<file path="src/rtl/mem_stage_pkg.sv">
// Shared types and constants for the MEM-stage access controller.
package mem_stage_pkg;

  typedef enum logic [1:0] {
    MS_IDLE = 2'd0,
    MS_RESP = 2'd1,
    MS_DONE = 2'd2
  } ms_state_e;

  localparam logic [31:0] WORD_ZERO  = 32'h0000_0000;
  localparam logic [1:0]  ALIGN_MASK = 2'b11;

endpackage

</file>
<file path="src/rtl/mem_access_stage_sat_counter.sv">
// Enable-driven saturating up-counter with asynchronous active-low clear.
module sat_counter #(
  parameter int W = 16
) (
  input  logic         clk,
  input  logic         rst_n,
  input  logic         en_i,
  output logic [W-1:0] cnt_o
);

  localparam logic [W-1:0] CNT_MAX = {W{1'b1}};
  localparam logic [W-1:0] CNT_ONE = {{(W-1){1'b0}}, 1'b1};

  logic [W-1:0] cnt_q, cnt_d;

  always_comb begin
    cnt_d = cnt_q;
    if (en_i && (cnt_q != CNT_MAX)) cnt_d = cnt_q + CNT_ONE;
  end

  always_ff @(posedge clk or negedge rst_n) begin
    if (!rst_n) cnt_q <= '0;
    else        cnt_q <= cnt_d;
  end

  assign cnt_o = cnt_q;

endmodule

</file>
<file path="src/rtl/mem_access_stage.sv">
// MEM-stage controller: issues loads/stores over req/gnt/rvalid, stalls upstream
// while an access is outstanding and hands one write-back to MEM/WB on completion.
//
// state   | meaning
// MS_IDLE | pass-through, or request issued and waiting for grant
// MS_RESP | read granted, waiting for rvalid
// MS_DONE | access complete, single write-back cycle to MEM/WB
module mem_access_stage
  import mem_stage_pkg::*;
#(
  parameter int STALL_CNT_W = 16
) (
  input  logic                   clk,
  input  logic                   rst,
  input  logic                   ex_valid_i,
  input  logic                   MemRead_i,
  input  logic                   MemWrite_i,
  input  logic                   MemtoReg_i,
  input  logic                   RegWrite_i,
  input  logic [31:0]            ALUoutput_i,
  input  logic [31:0]            wdata_i,
  input  logic [4:0]             reg_dst_i,
  output logic                   dmem_req_o,
  output logic                   dmem_we_o,
  output logic [31:0]            dmem_addr_o,
  output logic [31:0]            dmem_wdata_o,
  input  logic                   dmem_gnt_i,
  input  logic                   dmem_rvalid_i,
  input  logic [31:0]            dmem_rdata_i,
  output logic                   stall_o,
  output logic                   MemtoReg_o,
  output logic                   RegWrite_o,
  output logic [31:0]            dmem_rdata_o,
  output logic [31:0]            ALUoutput_o,
  output logic [4:0]             reg_dst_o,
  output logic                   addr_err_o,
  output logic [STALL_CNT_W-1:0] stall_cycles_o
);

  ms_state_e   state_q, state_d;
  logic [31:0] rdata_q, rdata_d;

  logic mem_op, is_write, misaligned;

  assign mem_op     = ex_valid_i & (MemRead_i | MemWrite_i);
  // Read wins when both controls are set.
  assign is_write   = MemWrite_i & ~MemRead_i;
  assign misaligned = mem_op & ((ALUoutput_i[1:0] & ALIGN_MASK) != 2'b00);

  always_comb begin
    state_d      = state_q;
    rdata_d      = rdata_q;
    dmem_req_o   = 1'b0;
    dmem_we_o    = 1'b0;
    dmem_addr_o  = WORD_ZERO;
    dmem_wdata_o = WORD_ZERO;
    stall_o      = 1'b0;
    addr_err_o   = 1'b0;
    MemtoReg_o   = ex_valid_i & MemtoReg_i;
    RegWrite_o   = ex_valid_i & RegWrite_i;
    ALUoutput_o  = ALUoutput_i;
    reg_dst_o    = reg_dst_i;
    dmem_rdata_o = WORD_ZERO;

    unique case (state_q)
      MS_IDLE: begin
        if (misaligned) begin
          addr_err_o = 1'b1;
          MemtoReg_o = 1'b0;
          RegWrite_o = 1'b0;
        end else if (mem_op) begin
          dmem_req_o   = 1'b1;
          dmem_we_o    = is_write;
          dmem_addr_o  = ALUoutput_i;
          dmem_wdata_o = wdata_i;
          stall_o      = 1'b1;
          MemtoReg_o   = 1'b0;
          RegWrite_o   = 1'b0;
          if (dmem_gnt_i) state_d = is_write ? MS_DONE : MS_RESP;
        end
      end
      MS_RESP: begin
        stall_o    = 1'b1;
        MemtoReg_o = 1'b0;
        RegWrite_o = 1'b0;
        if (dmem_rvalid_i) begin
          rdata_d = dmem_rdata_i;
          state_d = MS_DONE;
        end
      end
      MS_DONE: begin
        dmem_rdata_o = MemRead_i ? rdata_q : WORD_ZERO;
        state_d      = MS_IDLE;
      end
      default: state_d = MS_IDLE;
    endcase

    // Everything toward memory and MEM/WB is quiet while reset is held.
    if (!rst) begin
      dmem_req_o   = 1'b0;
      dmem_we_o    = 1'b0;
      dmem_addr_o  = WORD_ZERO;
      dmem_wdata_o = WORD_ZERO;
      stall_o      = 1'b0;
      addr_err_o   = 1'b0;
      MemtoReg_o   = 1'b0;
      RegWrite_o   = 1'b0;
      ALUoutput_o  = WORD_ZERO;
      reg_dst_o    = 5'd0;
      dmem_rdata_o = WORD_ZERO;
    end
  end

  always_ff @(posedge clk or negedge rst) begin
    if (!rst) begin
      state_q <= MS_IDLE;
      rdata_q <= WORD_ZERO;
    end else begin
      state_q <= state_d;
      rdata_q <= rdata_d;
    end
  end

  sat_counter #(
    .W(STALL_CNT_W)
  ) u_stall_cnt (
    .clk  (clk),
    .rst_n(rst),
    .en_i (stall_o),
    .cnt_o(stall_cycles_o)
  );

endmodule

</file>
<file path="config.mk">
export PLATFORM = ihp-sg13g2
export DESIGN_NAME = mem_access_stage
export DESIGN_NICKNAME = d
export VERILOG_FILES = /design/src/rtl/mem_stage_pkg.sv /design/src/rtl/mem_access_stage_sat_counter.sv /design/src/rtl/mem_access_stage.sv
export SDC_FILE = /design/constraint.sdc
export NUM_CORES = 1
export LEC_CHECK = 0
export BUFFER_PORTS_ARGS = -buffer_cell sg13g2_buf_2
export CAP_MARGIN = 10
export CORE_UTILIZATION = 35
export DETAILED_ROUTE_END_ITERATION = 8
export GPL_ROUTABILITY_DRIVEN = 0
export PLACE_DENSITY_LB_ADDON = 0.2
export SLEW_MARGIN = 30
export SYNTH_ARGS = -nofsm -noshare
export SYNTH_HDL_FRONTEND = slang
export SYNTH_HIERARCHICAL = 1
export SYNTH_SLANG_ARGS = --single-unit
</file>
<file path="constraint.sdc">
create_clock -name clk -period 1.9 [get_ports clk]
set_clock_uncertainty 0.05 [all_clocks]
set_input_delay 0.095 -clock clk [delete_from_list [all_inputs] [get_ports clk]]
set_output_delay 0.095 -clock clk [all_outputs]
set_load 0.01 [all_outputs]
</file>
## Word level (Yosys, flattened, before mapping)

Index checks and enable logic that the tools add are counted.
W data, S select, Z words.

- Add/sub/neg operators: 1
- Equality and inequality tests: 7
- Mux-type cells: 40
- Bitwise gates (word level): 7
- Reductions and logical operators: 5

Operators by type and width:

| operator | number |
|---|---|
| $mux W32 | 12 |
| $mux W1 | 18 |
| $add A16 B1 Y16 const B | 1 |
| $ne A16 B16 Y1 const B | 1 |
| $mux W2 | 5 |
| $ne A2 B2 Y1 const B | 4 |
| $pmux W1 S2 | 3 |
| $and A1 B1 Y1 | 5 |
| $mux W5 | 1 |
| $pmux W2 S2 | 1 |
| $reduce_and A4 Y1 | 1 |
| $eq A2 B1 Y1 const B | 1 |
| $eq A2 B2 Y1 const B | 1 |
| $logic_not A2 Y1 | 1 |
| $reduce_and A2 Y1 | 1 |
| $reduce_bool A2 Y1 | 1 |
| $logic_and A1 B1 Y1 | 1 |
| $not A1 Y1 | 1 |
| $or A1 B1 Y1 | 1 |

- Bits in registers: 50
- Output and inout port bits: 155

## Longest topological paths before layout

Gate-level depths: netlist of the first run.

- Depth in word-level cells: 7
- Gate-level depth with buffers: 8

## Hierarchy

Netlist of the first run, hierarchy kept.

Modules (own cells, without submodules):

| module | instances | cells each | area an instance (um2) | sequential area each (um2) |
|---|---|---|---|---|
| mem_access_stage | 1 | 243 | 3939.1 | 1665.6 |
| sat_counter | 1 | 68 | 1320.8 | 783.8 |

## Worst setup path after synthesis of the first run

No wires, ideal clock.

- Kind: register -> register
- Start: reg state_q[0]
- End: reg u_stall_cnt.cnt_q[14], in the netlist u_stall_cnt/cnt_o[14]
- Arrival: 1.446 ns
- Data required time: 1.728 ns
- Setup slack: 0.282 ns
- Cell stages (with the launch flop): 9
- Path buffers: 1
- Period minus slack after synthesis: 1.618 ns
- Cells stage by stage: dfrbpq_1 -> nor4_2 -> and4_1 -> buf_8 -> a21o_1 -> and4_2 -> nand4_1 -> nor2_1 -> mux2_1

- Cells in the longest elaborated chain, start to end: 4

RTL lines:

| element | RTL line | source |
|---|---|---|
| from (decl) | mem_access_stage.sv:40 | `ms_state_e state_q, state_d;` |
| from (signal assigned) | mem_access_stage.sv:119 | `state_q <= state_d;` |
| $eq A2 B1 Y1 or $logic_not A2 Y1 (tied branches) | mem_access_stage.sv:65 | `unique case (state_q)` |
| $pmux W1 S2 * | mem_access_stage.sv:65 |  |
| $mux W1 * | mem_access_stage.sv:99 | `if (!rst) begin` |
| named net stall_o | mem_access_stage.sv:30 | `output logic stall_o,` |
| $logic_and A1 B1 Y1 * | mem_access_stage_sat_counter.sv:18 | `if (en_i && (cnt_q != CNT_MAX)) cnt_d = cnt_q + CNT_ONE;` |
| to (signal assigned) | mem_access_stage_sat_counter.sv:23 | `else cnt_q <= cnt_d;` |
| to (decl) | mem_access_stage_sat_counter.sv:14 | `logic [W-1:0] cnt_q, cnt_d;` |

The timed path passes the listed nets; every way through them passes the cells marked *.
A chain may end at the register's enable or synchronous reset.

## Worst setup path in the final report of the first run

- Start: reg state_q[0]
- End: out dmem_wdata_o[2]

- Cells in the longest elaborated chain, start to end: 3

RTL lines:

| element | RTL line | source |
|---|---|---|
| $logic_not A2 Y1 | mem_access_stage.sv:65 |  |
| $mux W32 | mem_access_stage.sv:65 |  |
| $mux W32 | mem_access_stage.sv:99 |  |
| to (decl) | mem_access_stage.sv:26 | `output logic [31:0] dmem_wdata_o,` |

Every way passes these cells.

==> flow_metrics.tcl, run 1 <==
set metrics [dict create \
    run_status "finished clean" \
    post_dp_hpwl_um 14530 \
    final_antenna_net_count 0 \
    die_width_um 157.6 \
    post_synth_instance_area_um2 5260 \
    clock_pin_slew_reported_for_the_worst_setup_and_hold_paths_after_clock_tree_synthesis_ns 0.05 \
    fanout_violations 0 \
    synth_comb_area_leader "simple AND/OR/NAND/NOR gates" \
    ys.flop_type "dfrbpq_1" \
    num_antenna_cells 0 \
    io_buffer_count 262 \
    metal2Wirelength_um 9347 \
    slew_violations 0 \
    path_cells "nor4_2 > and4_2 > buf_2 > buf_2 > buf_1 > buf_2 > and2_1 > buf_2" \
    drt_iter0_markers 105 \
    synth_sequential_area_ratio_pct 46.57 \
    netSwitchingFraction_pct 18.13 \
    ys_types 28 \
    route.detailed.drc 0 \
    netlist_top_cells_area "dfrbpq_1 47%, and2_1 24%, mux2_1 12%" \
    top_level_ports 265 \
    endpoint_kind_of_the_worst_setup_timing_path "primary output" \
    synthCells 311 \
    worst_pin_slew_ns 0.2317 \
    worst_path_bufs_invs 5 \
    nNetsFinal 740 \
    cts_tree "done" \
    finalSetupViolations 0 \
    peak_supply_drop_uv 4204 \
    power_density_nw_per_um2 323.9 \
    start_kind "flop" \
    cell_with_the_most_instances_after_synthesis "and2_1" \
    hp-class "in -> reg" \
    drt-vias-per-instance 4.972 \
    layout.core_utilization_pct 56.47 \
    crit_type "reg -> out" \
    cts-buffers-inserted 9 \
    metal4WireLength_um 133 \
    vias 3152 \
    pre_cts_slack_ns 0.1811 \
    synth.mux.area_fraction_pct 11.73 \
    wl_metal3_um 7780 \
    die_y_um 157.6 \
    maxClockFrequency_mhz 563.9 \
    drt-wirelength-per-cell_um 27.22 \
    postCtsSetupBuffers 0 \
    grt_pass1_wl_um 23850 \
    synth-warning-count 4 \
    layout-drive-gt1-share_pct 44.32 \
    r2r_start "state_q[0]" \
    post_synth_most_frequent_cells "137 x and2_1, 50 x dfrbpq_1, 34 x mux2_1, 14 x nor2_1, 10 x buf_1" \
    die_area_um2 24830 \
    grt.total_usage_pct 8.607 \
    number_of_clock_sinks 50 \
    max_stage_delay_ns 0.26 \
    ys_ff_latch 50 \
    grt_pass1_vias 3257 \
    core_area_um2 14750 \
    timing.slew.headroom_pct 90.76 \
    timing.reg2reg.setup_slack_ns 0.20 \
    start_util_pct 35.67 \
    pwr-share-comb_pct 16.5 \
    pwr-share-clk_pct 15.3 \
    worst_endpoint_data_arrival_time_ns 1.63 \
    setup.worst_path.start "state_q[0]" \
    final_period_minus_worst_setup_slack_ns 1.773 \
    critical-path-top-delay-family "buffers and inverters" \
    p_int_mw 2.208 \
    most_used_cell_along_the_critical_path "buf_2" \
    power.sequential.fraction_pct 68.1 \
    worstSkewPairLatency_ns 0.23 \
    synth_compound_area_share_pct 2.241 \
    synth_xor_xnor_area_share_pct 0.8279 \
    final_critical_path_setup_slack_ns 0.1266 \
    area_growth_syn_to_layout_pct 58.33 \
    multiInputGateArea_um2 2520 \
    origin_of_the_worst_min_delay_path "dmem_rvalid_i" \
    first_pass_iters 4 \
    simple_gate_portion_of_the_synthesized_area_pct 33.08 \
    register_area_um2 2449 \
    grt_overflow 0 \
    max_h_tree_level 3 \
    worstPathRequired_ns 1.75 \
    max-cap-violations 0 \
    grt_setup_unrepaired "yes" \
    layout.filler_cells 824 \
    tapCellCount 0 \
    post-synth-top-area-fraction_pct 46.57 \
    setup_total_negative_slack_ns 0 \
    cts_root_buffer "buf_4" \
    clockBufferDepth 2 \
    report.final.hold_viol_count 0 \
    power_leakage_nw 466.9 \
    netlist.top_cell.by_area "dfrbpq_1" \
    crit_path_top_delay_cell "and4_2" \
    crit_path_max_fanout 8 \
    maximum_number_of_pins_on_one_net_before_global_route_repair 9 \
    grt_antenna_before_repair 0 \
    rows 32 \
    route.final.wire_length_um 17260 \
    post_synth.cell_area_avg_um2 16.91 \
    net_switching_power_of_the_design_mw 0.4889 \
    final.period_utilization_pct 93.34 \
]
[worst min-delay path: stages]
cell	delay [ns]
buf_2	0.06
nand2b_1	0.07
nand2_1	0.04
[layer usage]
metal,vias to the layer above,part of all wire (%),track usage (%)
Metal1,1691,-,-
Metal3,21,45,13.64
Metal4,0,0.77,0
Metal2,1440,54,21.65
Metal5,-,0,0
[final cells by class]
| class | count | area share, % |
|---|---|---|
| tie cells | 2 | 0.1743 |
| multi-input cells | 236 | 30.26 |
| clock inverters | 6 | 0.3922 |
| clock buffers | 9 | 1.569 |
| repair buffers | 329 | 38.06 |
| inverters | 2 | 0.1307 |
| flip-flops and latches | 50 | 29.41 |
[state kept, by name, summed over array words and instances (netlist names)]
signal / cells
u_stall_cnt/cnt_o: 16
rdata_q: 32
state_q: 2
[power by group through the flow]
stage               Combinational, mW  Sequential, mW  Clock [mW]
floorplan                       0.196            1.83           0
global placement                0.399            1.85           0
detailed placement              0.404            1.86           0
CTS                             0.435            1.84       0.433
global route                    0.484            1.86       0.469
finish                          0.446            1.84       0.413
[timing repair]
item | in CTS | in global routing
hold endpoints to repair | 23 | 10
gates resized for setup | 2 | 3
hold buffers | 23 | 10
setup endpoints to repair | 15 | 15
[cells by family after synthesis]
logic type / after synthesis
simple gates: 187
compound gates: 12
buf+inv: 24
mux: 34
other cells: 1
flops: 50
xor+xnor: 3
[final timing paths]
kind	endpoint	cells after the start
min in group asynchronous	state_q[1]	1
hold / removal	state_q[0]	3
hold reg to reg	u_stall_cnt/cnt_o[6]	2
setup / recovery	dmem_wdata_o[2]	8
max in group asynchronous	rdata_q[4]	5
setup reg to reg	u_stall_cnt/cnt_o[14]	7
[cells in the final DEF, fill, tap and decap left out, types with 4 or more instances in the layout]
cell type      instances
buf_2                266
and2_1               137
dfrbpq_1              50
mux2_1                34
dlygate4sd3_1         33
buf_1                 30
nor2_1                14
buf_4                  9
a21oi_1                9
inv_1                  8
nand4_1                6
nand2_1                5
and4_1                 4
nand3_1                4
[metrics by stage]
step / cells / power (mW) / hold WS, ns / area [um^2]
6_report: 634 / 2.697 / 0.02569 / 8328
3_3_place_gp: 586 / 2.253 / 0.2378 / 7617
2_1_floorplan: 312 / 2.030 / 0.1420 / 5267
3_5_place_dp: 586 / 2.261 / 0.2336 / 7617
5_1_grt: 634 / 2.810 / 0.0002054 / 8328
4_1_cts: 624 / 2.706 / 0.0002043 / 8159
Note: power is estimated with default switching activity, not from simulation.
==> run 2, diff against run 1 <==
--- a/config.mk
+++ b/config.mk
@@ -11,8 +11,6 @@
 export DETAILED_ROUTE_END_ITERATION = 8
 export GPL_ROUTABILITY_DRIVEN = 0
 export PLACE_DENSITY_LB_ADDON = 0.2
-export SLEW_MARGIN = 30
 export SYNTH_ARGS = -nofsm -noshare
 export SYNTH_HDL_FRONTEND = slang
-export SYNTH_HIERARCHICAL = 1
 export SYNTH_SLANG_ARGS = --single-unit
==> constraint.sdc (replaced) <==
create_clock -name clk -period 1.9 [get_ports clk]
set_clock_uncertainty 0.05 [all_clocks]
set_input_delay 0.095 -clock clk [delete_from_list [all_inputs] [get_ports clk]]
set_output_delay 0.095 -clock clk [all_outputs]
set_load 0.1 [all_outputs]
==> run 2 against run 1 <==
Net effect:
- global-route usage up 0.77 points
- synthesized cell count grew 1.3%
- count of clock-buffer cells in the layout did not move
- final cell count increased by 0.47%
- wire length grew 4.1%
- sequential share of layout area decreased by 0.22 points
- power up 20%
==> flow_metrics.tcl, run 2 <==
set metrics [dict create \
    maxClockFrequency_mhz 584.1 \
    fanout_violations 0 \
    post_synth.cell_area_avg_um2 16.55 \
    cts_repair_resize_count 0 \
    endpoint_kind_of_the_worst_setup_timing_path "primary output" \
    design_power_total_mw 3.243 \
    grt_antenna_before_repair 0 \
    grt_pass1_vias 3418 \
    die_y_um 157.1 \
    tapCellCount 0 \
    grt_pass1_wl_um 25030 \
    grt.total_usage_pct 9.377 \
    peak_supply_drop_uv 5913 \
    final_critical_path_setup_slack_ns 0.1881 \
    max_flop_register "rdata_q" \
    top_level_ports 265 \
    worst_endpoint_data_arrival_time_ns 1.57 \
    core_area_um2 14230 \
    pre_cts_slack_ns 0.4423 \
    die_area_um2 24670 \
    netlist.top_cell.by_area "dfrbpq_1" \
    multiInputGateArea_um2 2546 \
    max_h_tree_level 3 \
    power_density_nw_per_um2 386.4 \
    ys_types 27 \
    io_buffer_count 262 \
    final.period_utilization_pct 90.10 \
    post_synth_most_frequent_cells "133 x and2_1, 50 x dfrbpq_1, 35 x mux2_1, 20 x buf_1" \
    report.final.hold_viol_count 0 \
    synth_sequential_area_ratio_pct 46.97 \
    max-cap-violations 0 \
    holdBufCountCts 16 \
    postCtsSetupBuffers 0 \
    cts_root_buffer "buf_4" \
    worst_path_bufs_invs 5 \
    route.final.wire_length_um 17960 \
    maximum_number_of_pins_on_one_net_before_global_route_repair 9 \
    number_of_clock_sinks 50 \
    start_kind "input port" \
    layout.filler_cells 747 \
    ys_ff_latch 50 \
    worstPathRequired_ns 1.75 \
    netlist_top_cells_area "dfrbpq_1 47%, and2_1 23%, mux2_1 12%" \
    clock_pin_slew_reported_for_the_worst_setup_and_hold_paths_after_clock_tree_synthesis_ns 0.05 \
    post_dp_hpwl_um 15180 \
    drt-wirelength-per-cell_um 28.20 \
    ys.flop_type "dfrbpq_1" \
    first_pass_iters 4 \
    final_cell_mix "261 x buf_2, 133 x and2_1, 50 x dfrbpq_1" \
    crit_type "in -> out" \
    layout-drive-gt1-share_pct 43.17 \
    crit_path_max_fanout 8 \
    die_width_um 157.1 \
    hp-class "in -> reg" \
    wl_metal3_um 9467 \
    area_growth_syn_to_layout_pct 60.93 \
    num_antenna_cells 0 \
    finalSetupViolations 0 \
    crit_path_top_delay_cell "dlygate4sd3_1" \
    timing.slew.headroom_pct 85.98 \
    grt_setup_unrepaired "no" \
    largest_register_ff_count 32 \
    worst_pin_slew_ns 0.3515 \
    register_area_um2 2449 \
    post-synth-top-area-fraction_pct 46.97 \
    rows 31 \
    worstSkewPairLatency_ns 0.24 \
    hold_slack_ns 0.01475 \
    cts_tree "done" \
    nNetsFinal 743 \
    run_status "finished clean" \
    drt_iter0_markers 142 \
    max_stage_delay_ns 0.35 \
    critical-path-top-delay-family "buffers and inverters" \
    start_util_pct 36.64 \
    cts-buffers-inserted 9 \
    power_leakage_nw 436.0 \
    setup_total_negative_slack_ns 0 \
    grt_overflow 0 \
    clockBufferDepth 2 \
    final_antenna_net_count 0 \
    path_cells "dlygate4sd3_1 > buf_2 > and2_1 > and4_1 > buf_1 > buf_1 > and2_1 > buf_2" \
    leading_cell_type_in_the_layout_fill_and_taps_excluded "buf_2" \
    drt-vias-per-instance 4.915 \
    cell_with_the_most_instances_after_synthesis "and2_1" \
    slew_violations 0 \
    vias 3131 \
    metal2Wirelength_um 8348 \
    route.detailed.drc 0 \
    metal4WireLength_um 147 \
    final_period_minus_worst_setup_slack_ns 1.712 \
    synthCells 315 \
    synth-warning-count 1 \
    layout.core_utilization_pct 58.97 \
    post_synth_instance_area_um2 5215 \
]
run 2: final timing paths:
kind                                       startpoint                     to  slack [ns]  cells past startpoint
worst max-delay path                       ex_valid_i       dmem_wdata_o[18]        0.19                      8
worst min-delay path                 dmem_rdata_i[11]            rdata_q[11]        0.01                      2
worst max register to register             state_q[1]  u_stall_cnt.cnt_o[13]        0.57                      5
worst min register to register  u_stall_cnt.cnt_o[10]  u_stall_cnt.cnt_o[10]        0.24                      1
max in group asynchronous                         rst             rdata_q[9]        1.01                      5
min in group asynchronous                         rst             state_q[1]        0.14                      2
run 2: logic make-up after synthesis:
kind of cell	Yosys count	synth area share [%]
buffers and inverters	29	4.071
muxes	35	12.18
other	1	0.1392
AOI/OAI and AO/OA	3	0.6256
and+or+nand+nor	184	32.39
xor gates and xnor gates	13	3.619
DFF	50	46.97
run 2: metal layers:
layer	up-vias	track usage (%)	part of all wire, %
Metal5	-	0	0
Metal2	1405	20.05	46
Metal3	34	17.61	53
Metal1	1692	-	-
Metal4	0	0	0.82
run 2: area by class of cell:
cell class	instances	share of cell area, %
clock buffer	9	1.557
clock inverter	6	0.3892
inverter	6	0.4108
multi-input combinational	235	30.34
sequential	50	29.19
tie	2	0.1730
timing repair buffer	329	37.95
run 2: where the power goes:
group          total [mW]  internal (mW)  switching, mW
clock network       0.419          0.184          0.234
logic               0.897          0.318          0.579
registers            1.93           1.81          0.118
total                3.24           2.31          0.932
run 2: stage by stage:
| step | instances | cell area, um^2 |
|---|---|---|
| floorplan | 316 | 5222 |
| global placement | 589 | 7689 |
| detailed placement | 589 | 7689 |
| CTS | 620 | 8114 |
| global route | 637 | 8392 |
| finish | 637 | 8392 |
